<file path="config.mk">
export PLATFORM = ihp-sg13g2
export DESIGN_NAME = hex_display_scanner
export DESIGN_NICKNAME = d
export VERILOG_FILES = /design/src/rtl/seg7_pkg.sv /design/src/rtl/seg7_glyph.sv /design/src/rtl/hex_display_scanner.sv
export SDC_FILE = /design/constraint.sdc
export NUM_CORES = 1
export LEC_CHECK = 0
export BUFFER_PORTS_ARGS = -buffer_cell sg13g2_buf_2
export CORE_ASPECT_RATIO = 0.5
export CORE_UTILIZATION = 30
export CTS_BUF_LIST = sg13g2_buf_4 sg13g2_buf_8
export CTS_CLUSTER_SIZE = 4
export DETAILED_ROUTE_END_ITERATION = 8
export PLACE_DENSITY = 0.52
export SYNTH_ARGS = -nofsm -noshare
export SYNTH_HDL_FRONTEND = slang
export SYNTH_SLANG_ARGS = --single-unit
</file>
<file path="constraint.sdc">
create_clock -name CLK -period 1.4 [get_ports CLK]
set_input_delay 0.14 -clock CLK [delete_from_list [all_inputs] [get_ports CLK]]
set_output_delay 0.14 -clock CLK [all_outputs]
set_load 0.05 [all_outputs]
</file>
<file path="src/rtl/seg7_pkg.sv">
// Shared constants for the 7-segment display blocks: glyph table,
// segment level constants and a counter width helper.
package seg7_pkg;

    // Active-high segment levels; polarity inversion is applied at the pins.
    localparam logic SEG_ON  = 1'b1;
    localparam logic SEG_OFF = 1'b0;

    // Hex glyphs, bit6..bit0 = g..a, active-high form.
    localparam logic [6:0] GLYPH [16] = '{
        7'h3F, 7'h06, 7'h5B, 7'h4F,
        7'h66, 7'h6D, 7'h7D, 7'h07,
        7'h7F, 7'h67, 7'h77, 7'h7C,
        7'h39, 7'h5E, 7'h79, 7'h71
    };

    // Width of a counter that spans 0..n-1, never less than one bit.
    function automatic int ctr_width(input int n);
        return (n <= 2) ? 1 : $clog2(n);
    endfunction

endpackage

</file>
<file path="src/rtl/seg7_glyph.sv">
// Combinational nibble-to-segment lookup (active-high glyphs).
module seg7_glyph
    import seg7_pkg::*;
(
    input  logic [3:0] nibble,
    output logic [6:0] seg
);

    // Straight table lookup; polarity is handled by the caller.
    assign seg = GLYPH[nibble];

endmodule

</file>
<file path="src/rtl/hex_display_scanner.sv">
// Time-multiplexed hex display scanner with tear-free shadow load,
// leading-zero suppression and inter-digit ghost blanking.
module hex_display_scanner
    import seg7_pkg::*;
#(
    parameter int NUM_DIGITS     = 4,
    parameter int SCAN_DIV       = 50000,
    parameter int BLANK_CYCLES   = 2,
    parameter int SEG_ACTIVE_LOW = 0,
    parameter int DIG_ACTIVE_LOW = 1,
    parameter int LZ_SUPPRESS    = 1
) (
    input  logic                    CLK,
    input  logic                    RESET,
    input  logic [4*NUM_DIGITS-1:0] VALUE,
    input  logic [NUM_DIGITS-1:0]   DP_IN,
    input  logic [NUM_DIGITS-1:0]   BLANK_IN,
    input  logic                    LOAD,
    output logic [6:0]              SEGLED,
    output logic                    DP,
    output logic [NUM_DIGITS-1:0]   DIGSEL,
    output logic                    FRAME
);

    localparam int   CNT_W   = ctr_width(SCAN_DIV);
    localparam int   IDX_W   = ctr_width(NUM_DIGITS);
    localparam int   VAL_W   = 4 * NUM_DIGITS;
    localparam logic SEG_POL = (SEG_ACTIVE_LOW != 0);
    localparam logic DIG_POL = (DIG_ACTIVE_LOW != 0);

    logic [CNT_W-1:0]      cnt;
    logic [IDX_W-1:0]      idx;
    logic [VAL_W-1:0]      pend_val, act_val;
    logic [NUM_DIGITS-1:0] pend_dp, act_dp;
    logic [NUM_DIGITS-1:0] pend_blank, act_blank;

    logic cnt_wrap, idx_wrap, boundary, ghost;

    assign cnt_wrap = (cnt == CNT_W'(SCAN_DIV - 1));
    assign idx_wrap = (idx == IDX_W'(NUM_DIGITS - 1));
    assign boundary = cnt_wrap && idx_wrap;

    // Ghost window: the first BLANK_CYCLES cycles of every slot are dark.
    generate
        if (BLANK_CYCLES > 0) begin : g_ghost
            assign ghost = (cnt < CNT_W'(BLANK_CYCLES));
        end else begin : g_no_ghost
            assign ghost = 1'b0;
        end
    endgenerate

    // Prescaler and digit index: cnt wraps every SCAN_DIV cycles, idx steps on the wrap.
    always_ff @(posedge CLK) begin
        if (RESET) begin
            cnt <= '0;
            idx <= '0;
        end else if (cnt_wrap) begin
            cnt <= '0;
            idx <= idx_wrap ? '0 : idx + 1'b1;
        end else begin
            cnt <= cnt + 1'b1;
        end
    end

    // Shadow load: LOAD fills pending; the frame boundary copies it to active,
    // taking the freshly loaded inputs directly if LOAD lands on that cycle.
    always_ff @(posedge CLK) begin
        if (RESET) begin
            pend_val   <= '0;
            pend_dp    <= '0;
            pend_blank <= '0;
            act_val    <= '0;
            act_dp     <= '0;
            act_blank  <= '0;
        end else begin
            if (LOAD) begin
                pend_val   <= VALUE;
                pend_dp    <= DP_IN;
                pend_blank <= BLANK_IN;
            end
            if (boundary) begin
                act_val   <= LOAD ? VALUE    : pend_val;
                act_dp    <= LOAD ? DP_IN    : pend_dp;
                act_blank <= LOAD ? BLANK_IN : pend_blank;
            end
        end
    end

    logic [NUM_DIGITS-1:0] lz;
    logic                  zero_run;
    logic [3:0]            cur_nib;
    logic                  cur_dp, cur_blank, cur_lz;
    logic [NUM_DIGITS-1:0] dig_sel;
    logic [6:0]            glyph;
    logic [6:0]            seg_n;
    logic                  dp_n;
    logic [NUM_DIGITS-1:0] dig_n;

    // Leading-zero mask and the selected digit's attributes for the current slot.
    always_comb begin
        zero_run  = 1'b1;
        lz        = '0;
        cur_nib   = 4'h0;
        cur_dp    = 1'b0;
        cur_blank = 1'b0;
        cur_lz    = 1'b0;
        dig_sel   = '0;
        for (int i = NUM_DIGITS - 1; i >= 0; i--) begin
            zero_run = zero_run && (act_val[4*i +: 4] == 4'h0);
            lz[i]    = (LZ_SUPPRESS != 0) && (i > 0) && zero_run;
        end
        for (int i = 0; i < NUM_DIGITS; i++) begin
            if (idx == IDX_W'(i)) begin
                cur_nib    = act_val[4*i +: 4];
                cur_dp     = act_dp[i];
                cur_blank  = act_blank[i];
                cur_lz     = lz[i];
                dig_sel[i] = 1'b1;
            end
        end
    end

    seg7_glyph u_glyph (
        .nibble (cur_nib),
        .seg    (glyph)
    );

    // Active-high next outputs: blanked digits kill segments and DP,
    // suppressed digits keep their DP, the ghost window kills everything.
    always_comb begin
        seg_n = {7{SEG_OFF}};
        dp_n  = SEG_OFF;
        dig_n = '0;
        if (!ghost) begin
            dig_n = dig_sel;
            if (!cur_blank) begin
                dp_n = cur_dp ? SEG_ON : SEG_OFF;
                if (!cur_lz) begin
                    seg_n = glyph;
                end
            end
        end
    end

    // Registered pin drivers with polarity applied; reset forces everything off.
    always_ff @(posedge CLK) begin
        if (RESET) begin
            SEGLED <= {7{SEG_POL}};
            DP     <= SEG_POL;
            DIGSEL <= {NUM_DIGITS{DIG_POL}};
            FRAME  <= 1'b0;
        end else begin
            SEGLED <= seg_n ^ {7{SEG_POL}};
            DP     <= dp_n ^ SEG_POL;
            DIGSEL <= dig_n ^ {NUM_DIGITS{DIG_POL}};
            FRAME  <= boundary;
        end
    end

endmodule

</file>
======== Word-level counts from Yosys, hierarchy flattened ========
Memory sizes are Yosys's and may differ from the RTL's. A register that Yosys moved wholly into a read port is not among the register bits.
Cells that the tools add are included.
storage, ports and cells
  bits of input ports ..................... 27
  memory bits (read-only) ................. 112
  output and inout port bits .............. 13
  flip-flop bits (word level) ............. 72
  word-level logic and storage cells ...... 56
  memories ................................ 1
memories
  name              depth  bits a word  read ports  clocked after memory_dff  wr ports  RTL line          source
  (name not given)  16     7            1           1                         0         seg7_glyph.sv:10  assign seg = GLYPH[nibble];
cells by class
  bitwise operators ....................... 2
  multiplexer cells ....................... 25
  reductions and logical operators ........ 10
  add/subtract/negate cells ............... 2
  equality and inequality tests ........... 4
  $lt $le $gt $ge ......................... 1
operators with widths
  kind                                                         count
  2-to-1 mux 4 bit                                             7
  adder 16 x 1 -> 16 bit, second input constant                1
  == test 16 bit, second input constant                        1
  less-than comparator 16 x 2 -> 1 bit, second input constant  1
  2-to-1 mux 1 bit                                             16
  2-to-1 mux 16 bit                                            1
  zero test 4 bit                                              3
  inverter 4 -> 5 bit                                          1
  == test 2 bit, second input constant                         2
  inverter 4 bit                                               1
  OR reduction 4 bit                                           1
  logical AND 1 bit                                            3
  OR reduction 3 bit                                           1
  adder 2 x 1 -> 2 bit, second input constant                  1
  == test 2 x 1 -> 1 bit, second input constant                1
  zero test 2 bit                                              1
  2-to-1 mux 2 bit                                             1
  OR reduction 2 bit                                           1

======== Logic depth before layout (Yosys ltp) ========
Gate-level depths: netlist of run 1.
  depth in word-level cells ............... 7
  depth in mapped cells ................... 7
  mapped depth without buffers ............ 5

======== Modules after synthesis ========
Synthesis of run 1 repeated with hierarchy kept, for this count alone.
unflattened totals
  cell total of the unflattened synthesis .. 367
  area total of the unflattened synthesis .. 6940.0 µm²
by module, submodules not included
  module               seq. area each (µm²)  area each (µm²)  cells each  times used
  hex_display_scanner  3870.1                6566.3           330         1
  seg7_glyph           0.0                   373.7            37          1

======== Worst setup path before layout of run 1 ========
No wires, ideal clock.
  path kind ............................... register to register
  start ................................... register idx[0]
  end ..................................... register SEGLED[6]
  library setup time ...................... 0.119 ns
  setup slack ............................. 0.223 ns
  data required time ...................... 1.281 ns
  data arrival time ....................... 1.058 ns
  clock period less this slack ............ 1.177 ns
  cell stages (with the launch flop) ...... 7
  path buffers ............................ 1
  cells stage by stage .................... dfrbpq_1 buf_16 mux4_1 nor2b_2 mux2_1 mux2_1 nor2_2
between the ends
  word-level cells in the longest chain between the ends .. 6
  elaborated cells between the ends (all ways) .. 17
  classes of those cells .................. eq/ne: 3; mux: 11; bitwise: 1; reduce/logical: 2
ends and longest elaborated chain
  what                                                                 RTL line                    source
  from (decl)                                                          hex_display_scanner.sv:32   logic [IDX_W-1:0] idx;
  from (signal assigned)                                               hex_display_scanner.sv:59   idx <= idx_wrap ? '0 : idx + 1'b1;
  zero test 2 bit                                                      hex_display_scanner.sv:113  if (idx == IDX_W'(i)) begin
  2-to-1 mux 1 bit or 2-to-1 mux 4 bit (tied branches) (4 in a row)    hex_display_scanner.sv:113
  OR reduction 4 bit (no line) or inverter 4 -> 5 bit (tied branches)  -
  to (decl)                                                            hex_display_scanner.sv:19   output logic [6:0] SEGLED,
Parallel ways exist; a longest one is shown, timed or not.
A chain may end at the register's enable or synchronous reset.

======== Worst setup path in the final report of run 1 ========
  start ................................... register cnt[10]
  end ..................................... register act_blank[3]
between the ends
  word-level cells in the longest chain between the ends .. 2
ends and longest elaborated chain
  what                    RTL line                   source
  from (decl)             hex_display_scanner.sv:31  logic [CNT_W-1:0] cnt;
  from (signal assigned)  hex_display_scanner.sv:61  cnt <= cnt + 1'b1;
  == test 16 bit          hex_display_scanner.sv:39  assign cnt_wrap = (cnt == CNT_W'(SCAN_DIV - 1));
  logical AND 1 bit       hex_display_scanner.sv:41  assign boundary = cnt_wrap && idx_wrap;
  to (signal assigned)    hex_display_scanner.sv:84  act_blank <= LOAD ? BLANK_IN : pend_blank;
  to (decl)               hex_display_scanner.sv:35  logic [NUM_DIGITS-1:0] pend_blank, act_blank;
No other way between the ends.

==> metrics.yaml, run 1 <==
status: "finished with violations"
violations: "fanout limit"
avgRoutedWirePerCell_um: 21.60
worstHoldStart: "RESET"
antenna_found_initial: 0
max_stage_delay_ps: 240
drv_fanout: 1
cts.sink_count: 79
antenna_cells: 0
dieArea_sq_mm: 0.03555
synth_area_per_cell_sq_um: 19.27
multi_input_area_sq_mm: 0.002625
synth-seq-area-share_pct: 55.95
grt_pass1_wl_um: 17460
hpwlAfterDp_um: 8510
maxSlewHeadroom_pct: 90.93
core_area_sq_mm: 0.02266
placed_area_sq_mm: 0.007860
post-cts-setup-buffer-count: 0
syn-instance-count: 359
r2r-end: "act_blank[3]$_SDFFE_PP0P_"
cp-start-kind: "register"
final_cell_area_sq_mm: 0.008266
cts.path.max_buffers: 2
ir_drop_v: 0.003968
most-common-layout-cells: "dfrbpq_1, tiehi, nor2_1"
grt_overflow: 0
cap_viol_max_count: 0
io_pins: 40
htreeDepth: 4
fin_skew_ps: 4.221
grt_pass1_vias: 2814
holdBufCountCts: 0
globalplace.congestion: 0.4355
tightest_slew_ps: 227.5
post-route-drc-count: 0
fill_cells: 1442
hp-class: "primary input to register"
power_leakage_nw: 934.2
grt_max_degree: 17
arrival_ps: 1390
finalSetupViolCount: 0
io_buffers: 39
drt_wl_total_um: 10990
power.density_mw_per_mm2: 583.7
die_w_um: 249.7
place_ws_ps: 106.5
path_class: "register to register"
synth_top_area_share_pct: 55.95
area_delta_synth_final_pct: 19.52
crit_path_end_kind: "register"
final.setup.worst_slack_ps: 108.4
maxSlewViolCount: 0
worstPathRequired_ps: 1500
cp_max_fo: 6
die_h_um: 142.4
ys_ff_latch: 79
min_path_cells: 2
ff_latch_area_sq_mm: 0.003870
crit_chain: "nor4_2 > nand2_2 > or4_1 > buf_2 > buf_1 > nor2_1 > nor3_2"
drt-initial-drc-count: 132
rsz0062_at_grt: "false"
reg2reg_depth: 7
cts_tree: "built"
crit_slowest_cell: "or4_1"
ys_types: 34
first_pass_iters: 4
layout-drive-gt1-share_pct: 16.70
hold_viol_final: 0
cts_buffers: 17
reg2reg_from: "cnt[10]$_SDFF_PP0_"
final_cells: 509
yosys_warnings: 1
post_cts_resize_count: 0
clockRootBuffer: "buf_8"
netlist_top_cells_area: "dfrbpq_1, nor2_1, a21oi_1"
min_to: "idx[1]$_SDFFE_PP0P_"
vias: 2650
fin_crit_sh_pct: 92.26
netlist_area_sq_mm: 0.006916
yosys.area.top_type: "dfrbpq_1"
rows: 28
clk_latency_ps: 230
max_freq_mhz: 774.2
antenna_left: 0
clk_pin_slew_ps: 30
setup_tns_ps: 0
start_util_pct: 30.53
r2r_slack_ps: 110
tapCellCount: 0
grtUsageTotal_pct: 4.379
vias_per_cell: 5.206
placed_cells: 491
fin_nets: 537
min_period_ps: 1292
-- through the flow --
step | hold WS (ps) | total power [mW] | utilization [%]
3_5_place_dp | 279.7 | 3.384 | 34.69
5_1_grt | 73.75 | 4.993 | 36.48
3_3_place_gp | 283.0 | 3.384 | 34.69
2_1_floorplan | 260.9 | 3.309 | -
6_report | 74.49 | 4.825 | 36.48
4_1_cts | 59.89 | 4.871 | 36.48
-- state kept, by name, summed over array words and instances, names as in the netlist --
| name | flops |
|---|---|
| pend_blank | 4 |
| DIGSEL | 4 |
| DP | 1 |
| cnt | 16 |
| act_dp | 4 |
| act_blank | 4 |
| idx | 2 |
| pend_dp | 4 |
| act_val | 16 |
| FRAME | 1 |
| SEGLED | 7 |
| pend_val | 16 |
-- worst max-delay path: cells and delay by family, from the launching register on --
kind / cells / cell delay (ps)
AND/OR/NAND/NOR: 5 / 730
flip-flops: 1 / 210
buffers and inverters: 2 / 240
-- Yosys cell counts --
cell type and number:
a21oi_1 34, a21oi_2 2, a221oi_1 2, and2_1 17, and3_1 2, buf_1 9
buf_16 1, buf_2 3, buf_4 5, buf_8 4, dfrbpq_1 79, inv_1 20
mux2_1 15, mux4_1 6, nand2_1 23, nand2_2 1, nand2b_1 13, nand3_1 6
nand4_1 4, nor2_1 47, nor2_2 2, nor2b_1 2, nor2b_2 1, nor3_1 9
nor3_2 11, nor4_1 10, nor4_2 3, o21ai_1 4, or2_1 2, or3_1 2
or4_1 1, tiehi 1, xnor2_1 10, xor2_1 8
-- where the power goes --
group          total (mW)  internal, mW  switching (mW)
clock network        1.47         0.884           0.585
registers            3.13          3.11          0.0125
logic               0.228        0.0906           0.138
total                4.83          4.09           0.735
-- how the worst max path moves through the flow --
stage	start	endpoint	cells after the start
2_1_floorplan	idx[0]$_SDFFE_PP0P_	SEGLED[6]$_SDFF_PP0_	6
3_3_place_gp	cnt[10]$_SDFF_PP0_	act_blank[3]$_SDFFE_PP0P_	7
3_5_place_dp	cnt[10]$_SDFF_PP0_	act_val[1]$_SDFFE_PP0P_	7
4_1_cts	cnt[10]$_SDFF_PP0_	act_val[1]$_SDFFE_PP0P_	7
5_1_grt	cnt[10]$_SDFF_PP0_	act_val[1]$_SDFFE_PP0P_	7
6_report	cnt[10]$_SDFF_PP0_	act_blank[3]$_SDFFE_PP0P_	7
-- logic make-up (layout without fill, tap and decap cells) --
| kind of cell | after synthesis | after routing | synth area share [%] |
|---|---|---|---|
| AND/OR/NAND/NOR | 156 | 156 | 21.12 |
| flip-flops | 79 | 79 | 55.95 |
| AO/OA/AOI/OAI | 42 | 42 | 5.824 |
| buffers and inverters | 42 | 114 | 5.981 |
| multiplexers | 21 | 21 | 7.240 |
| XOR/XNOR | 18 | 18 | 3.778 |
| other | 1 | 79 | 0.1049 |
-- layer usage --
metal,global-route usage (%),wire [um]
Metal3,7.363,4888
Metal2,10.50,6073
Metal4,0,31
Metal5,0,0
-- final cells by class --
type / count / area share [%]
clock inverter: 1 / 0.06585
multi-input combinational: 237 / 31.76
sequential: 79 / 46.82
inverter: 20 / 1.317
tie: 79 / 6.936
timing repair buffer: 76 / 8.253
clock buffer: 17 / 4.851
Note: power is estimated with default switching activity, not from simulation.
==> inputs of run 2 (changes only) <==
Settings changed: MAX_ROUTING_LAYER set to Metal4.
==> metrics.yaml, run 2 (synthesis results as in run 1) <==
vias: 2660
cts.sink_count: 79
netSwitchingFraction_pct: 15.08
worstPathRequired_ps: 1500
holdBufCountCts: 0
clockRootBuffer: "buf_8"
io_pins: 40
area_delta_synth_final_pct: 19.52
path_class: "register to register"
grt_pass1_wl_um: 17450
start_util_pct: 30.53
drv_fanout: 1
hp-class: "primary input to register"
post-cts-setup-buffer-count: 0
cp_max_fo: 6
finalSetupViolCount: 0
holdWs_ps: 79.75
ir_drop_v: 0.003944
place_ws_ps: 106.5
avgRoutedWirePerCell_um: 21.52
internal_power_mw: 4.090
fin_crit_sh_pct: 91.49
hpwlAfterDp_um: 8510
power_leakage_nw: 934.2
io_buffers: 39
placed_cells: 491
clk_latency_ps: 230
grt_overflow: 0
vias_per_cell: 5.226
grt_max_degree: 17
crit_path_end_kind: "register"
grtUsageTotal_pct: 6.072
violations: "fanout limit"
placed_area_sq_mm: 0.007860
p_sw_uw: 726.1
antenna_found_initial: 0
htreeDepth: 4
cts_buffers: 17
drt_wl_total_um: 10950
maxSlewHeadroom_pct: 91.18
seq_power_share_pct: 64.9
status: "finished with violations"
antenna_left: 0
die_h_um: 142.4
maxSlewViolCount: 0
die_w_um: 249.7
post-route-drc-count: 0
p_clk_share_pct: 30.4
dieArea_sq_mm: 0.03555
power_frac_comb_pct: 4.7
final_cells: 509
post_cts_resize_count: 0
layout-drive-gt1-share_pct: 16.70
design_power_total_mw: 4.817
final.setup.worst_slack_ps: 119.1
rsz0062_at_grt: "false"
grt_pass1_vias: 2837
hold_viol_final: 0
fin_nets: 537
cap_viol_max_count: 0
first_pass_iters: 4
drt-initial-drc-count: 111
tightest_slew_ps: 221.2
final_cell_area_sq_mm: 0.008266
clk_pin_slew_ps: 30
cts_tree: "built"
cts.path.max_buffers: 2
cp-start-kind: "register"
core_area_sq_mm: 0.02266
most-common-layout-cells: "dfrbpq_1, tiehi, nor2_1"
tapCellCount: 0
max_freq_mhz: 780.7
globalplace.congestion: 0.5333
setup_tns_ps: 0
min_period_ps: 1281
power.density_mw_per_mm2: 582.7
rows: 28
top_regs: "act_val (16), cnt (16), pend_val (16)"
fin_skew_ps: 4.201
arrival_ps: 1380
antenna_cells: 0
final_util_pct: 36.48
==> run 2: final timing paths <==
path,start,end,slack [ps],cells after the start
hold / removal,RESET,idx[1]$_SDFFE_PP0P_,80,2
hold reg to reg,act_blank[0]$_SDFFE_PP0P_,act_blank[0]$_SDFFE_PP0P_,280,2
setup / recovery,cnt[10]$_SDFF_PP0_,act_blank[3]$_SDFFE_PP0P_,120,7
setup reg to reg,cnt[10]$_SDFF_PP0_,act_blank[3]$_SDFFE_PP0P_,120,7
==> run 2: area by class of cell <==
| cell class | count | area (sq um) |
|---|---|---|
| inverters | 20 | 108.9 |
| repair buffers | 76 | 682.2 |
| flip-flops and latches | 79 | 3870 |
| tie cells | 79 | 573.4 |
| clock inverters | 1 | 5.443 |
| fillers | 1442 | 14390 |
| multi-input cells | 237 | 2625 |
| clock buffers | 17 | 401.0 |
==> run 2: power by group through the flow <==
stage                     clock [mW]  combinational (mW)  sequential, mW
after CTS                       1.51               0.230            3.13
after global routing            1.61               0.256            3.13
after global placement             0               0.230            3.15
after detailed placement           0               0.229            3.15
after floorplan                    0               0.125            3.18
final                           1.46               0.227            3.13
==> run 2: per-layer routing <==
layer / track usage, % / routed length (um) / vias to the layer above
Metal3: 7.228 / 4833 / 15
Metal2: 10.63 / 6042 / 1145
Metal4: 0 / 77 / 0
Metal5: - / 0 / -
Metal1: - / - / 1500
==> run 2: critical path: stages, from the launching register on <==
cell and delay, ps:
dfrbpq_1 210, nor4_2 190, nand2_2 130, or4_1 240, buf_2 120, buf_1 120, nor2_1 100, nor3_2 40
==> inputs of run 3 (changes only) <==
Settings changed: SYNTH_HIERARCHICAL set to 1.
==> metrics.yaml, run 3 <==
worstHoldStart: "RESET"
grt_overflow: 0
ys_top_cells_by_count: "dfrbpq_1, nand2_1, a21oi_1, nand2b_1, nor2b_1"
worstPathRequired_ps: 1490
antenna_cells: 0
clk_latency_ps: 230
avgRoutedWirePerCell_um: 20.87
setup_tns_ps: 0
fin_nets: 558
holdBufCountCts: 0
maxSlewViolCount: 0
max_freq_mhz: 812.2
netlist_top_cells_area: "dfrbpq_1, mux2_1, a21oi_1"
ff_latch_area_sq_mm: 0.003872
vias: 2746
r2r-end: "SEGLED[1]$_SDFF_PP0_"
cp_top_family: "multiplexers"
synth_top_area_share_pct: 55.77
synth-seq-area-share_pct: 55.77
hpwlAfterDp_um: 8538
grt_pass1_vias: 2916
hp-class: "primary input to register"
globalplace.congestion: 0.5627
routed-wl-metal3_um: 4930
placed_cells: 508
ys_types: 30
synth_most_common_cell: "dfrbpq_1"
rows: 28
vias_per_cell: 5.181
layout-drive-gt1-share_pct: 13.21
min_period_ps: 1231
cp-start-kind: "register"
final_cells: 530
hold_viol_final: 0
crit_slowest_cell: "mux4_1"
layout_commonest_cell: "tiehi"
die_h_um: 142.6
path_buf_inv: 2
cts.sink_count: 79
min_path_cells: 2
htreeDepth: 4
cp_max_fo: 8
antenna_found_initial: 0
io_pins: 40
crit_chain: "mux4_1 > buf_1 > nand2_1 > o21ai_1 > a22oi_1 > inv_1 > nor3_1"
first_pass_iters: 4
fin_crit_sh_pct: 87.94
start_util_pct: 30.56
fill_cells: 1484
cts.path.max_buffers: 2
cts_tree: "built"
cap_viol_max_count: 0
status: "finished with violations"
violations: "fanout limit"
final_util_pct: 37.13
antenna_left: 0
top_regs: "act_val (16), cnt (16), pend_val (16)"
drt-initial-drc-count: 105
tightest_slew_ps: 310.2
core_area_sq_mm: 0.02271
rsz0062_at_grt: "false"
yosys_warnings: 4
area_delta_synth_final_pct: 21.49
io_buffers: 39
ys_ff_latch: 79
min_to: "idx[1]$_SDFFE_PP0P_"
crit_path_end_kind: "register"
reg2reg_from: "idx[0]$_SDFFE_PP0P_"
post-route-drc-count: 0
clockRootBuffer: "buf_8"
syn-instance-count: 367
wl_metal4_um: 39
power_leakage_nw: 919.1
grtUsageTotal_pct: 6.062
drt_wl_total_um: 11060
netlist_area_sq_mm: 0.006940
dieArea_sq_mm: 0.03565
tapCellCount: 0
r2r_slack_ps: 170
yosys.area.top_type: "dfrbpq_1"
reg2reg_depth: 7
grt_max_degree: 17
drv_fanout: 1
max_stage_delay_ps: 300
clk_pin_slew_ps: 30
arrival_ps: 1330
fin_skew_ps: 4.284
cts_buffers: 17
grt_pass1_wl_um: 17750
path_class: "register to register"
die_w_um: 250.1
synth_area_per_cell_sq_um: 18.91
ir_drop_v: 0.003936
metal2_length_um: 6092
synth_ff_type: "dfrbpq_1"
multi_input_area_sq_mm: 0.002722
most-common-layout-cells: "tiehi, dfrbpq_1, buf_2"
power.density_mw_per_mm2: 566.4
finalSetupViolCount: 0
maxSlewHeadroom_pct: 87.63
run 3: what timing repair did:
action,4_1_cts,5_1_grt
resized for setup,0,2
endpoints found under the setup margin,0,26
setup buffers,0,4
run 3: per-stage QoR:
stage	hold WS, ps	cell area (sq um)	power, mW	setup WS, ps
6_report	101.7	8432	4.775	168.8
5_1_grt	99.74	8432	4.951	21.38
4_1_cts	88.72	8381	4.829	53.27
3_5_place_dp	306.6	7974	3.353	57.69
3_3_place_gp	303.8	7974	3.352	85.19
2_1_floorplan	261.4	7506	3.277	3.065
run 3: cell families (layout without fill, tap and decap cells):
| logic type | Yosys count | after routing | share of synthesized area, % |
|---|---|---|---|
| buf+inv | 39 | 124 | 4.915 |
| mux | 30 | 30 | 9.569 |
| flops | 79 | 79 | 55.77 |
| compound gates | 42 | 42 | 5.568 |
| simple gates | 162 | 162 | 21.15 |
| xor+xnor | 14 | 14 | 2.928 |
| other cells | 1 | 79 | 0.1046 |
run 3: cell type report:
type | instances | share of cell area, %
Timing Repair Buffer | 90 | 9.146
Sequential cell | 79 | 45.92
Tie cell | 79 | 6.800
Clock buffer | 17 | 4.756
Inverter | 16 | 1.033
Clock inverter | 1 | 0.06456
Multi-Input combinational cell | 248 | 32.28
run 3: where the power goes:
part	switching, mW	total (mW)	internal (mW)
clock	0.565	1.45	0.884
sequential	0.0100	3.12	3.11
combinational	0.130	0.203	0.0733
total	0.706	4.78	4.07
run 3: worst max-delay path by stage:
stage,end,slack (ps),depth (start not counted),startpoint
2_1_floorplan,SEGLED[0]$_SDFF_PP0_,3,7,idx[0]$_SDFFE_PP0P_
3_3_place_gp,SEGLED[4]$_SDFF_PP0_,90,7,idx[0]$_SDFFE_PP0P_
3_5_place_dp,SEGLED[4]$_SDFF_PP0_,60,7,idx[0]$_SDFFE_PP0P_
4_1_cts,SEGLED[4]$_SDFF_PP0_,50,7,idx[0]$_SDFFE_PP0P_
5_1_grt,cnt[15]$_SDFF_PP0_,20,5,cnt[3]$_SDFF_PP0_
6_report,SEGLED[1]$_SDFF_PP0_,170,7,idx[0]$_SDFFE_PP0P_
run 3: routing by layer:
| metal | vias to the layer above | share of wire [%] | track usage [%] |
|---|---|---|---|
| Metal1 | 1564 | - | - |
| Metal2 | 1162 | 55 | 10.51 |
| Metal3 | 20 | 45 | 7.291 |
| Metal4 | 0 | 0.35 | 0 |
| Metal5 | - | 0 | - |
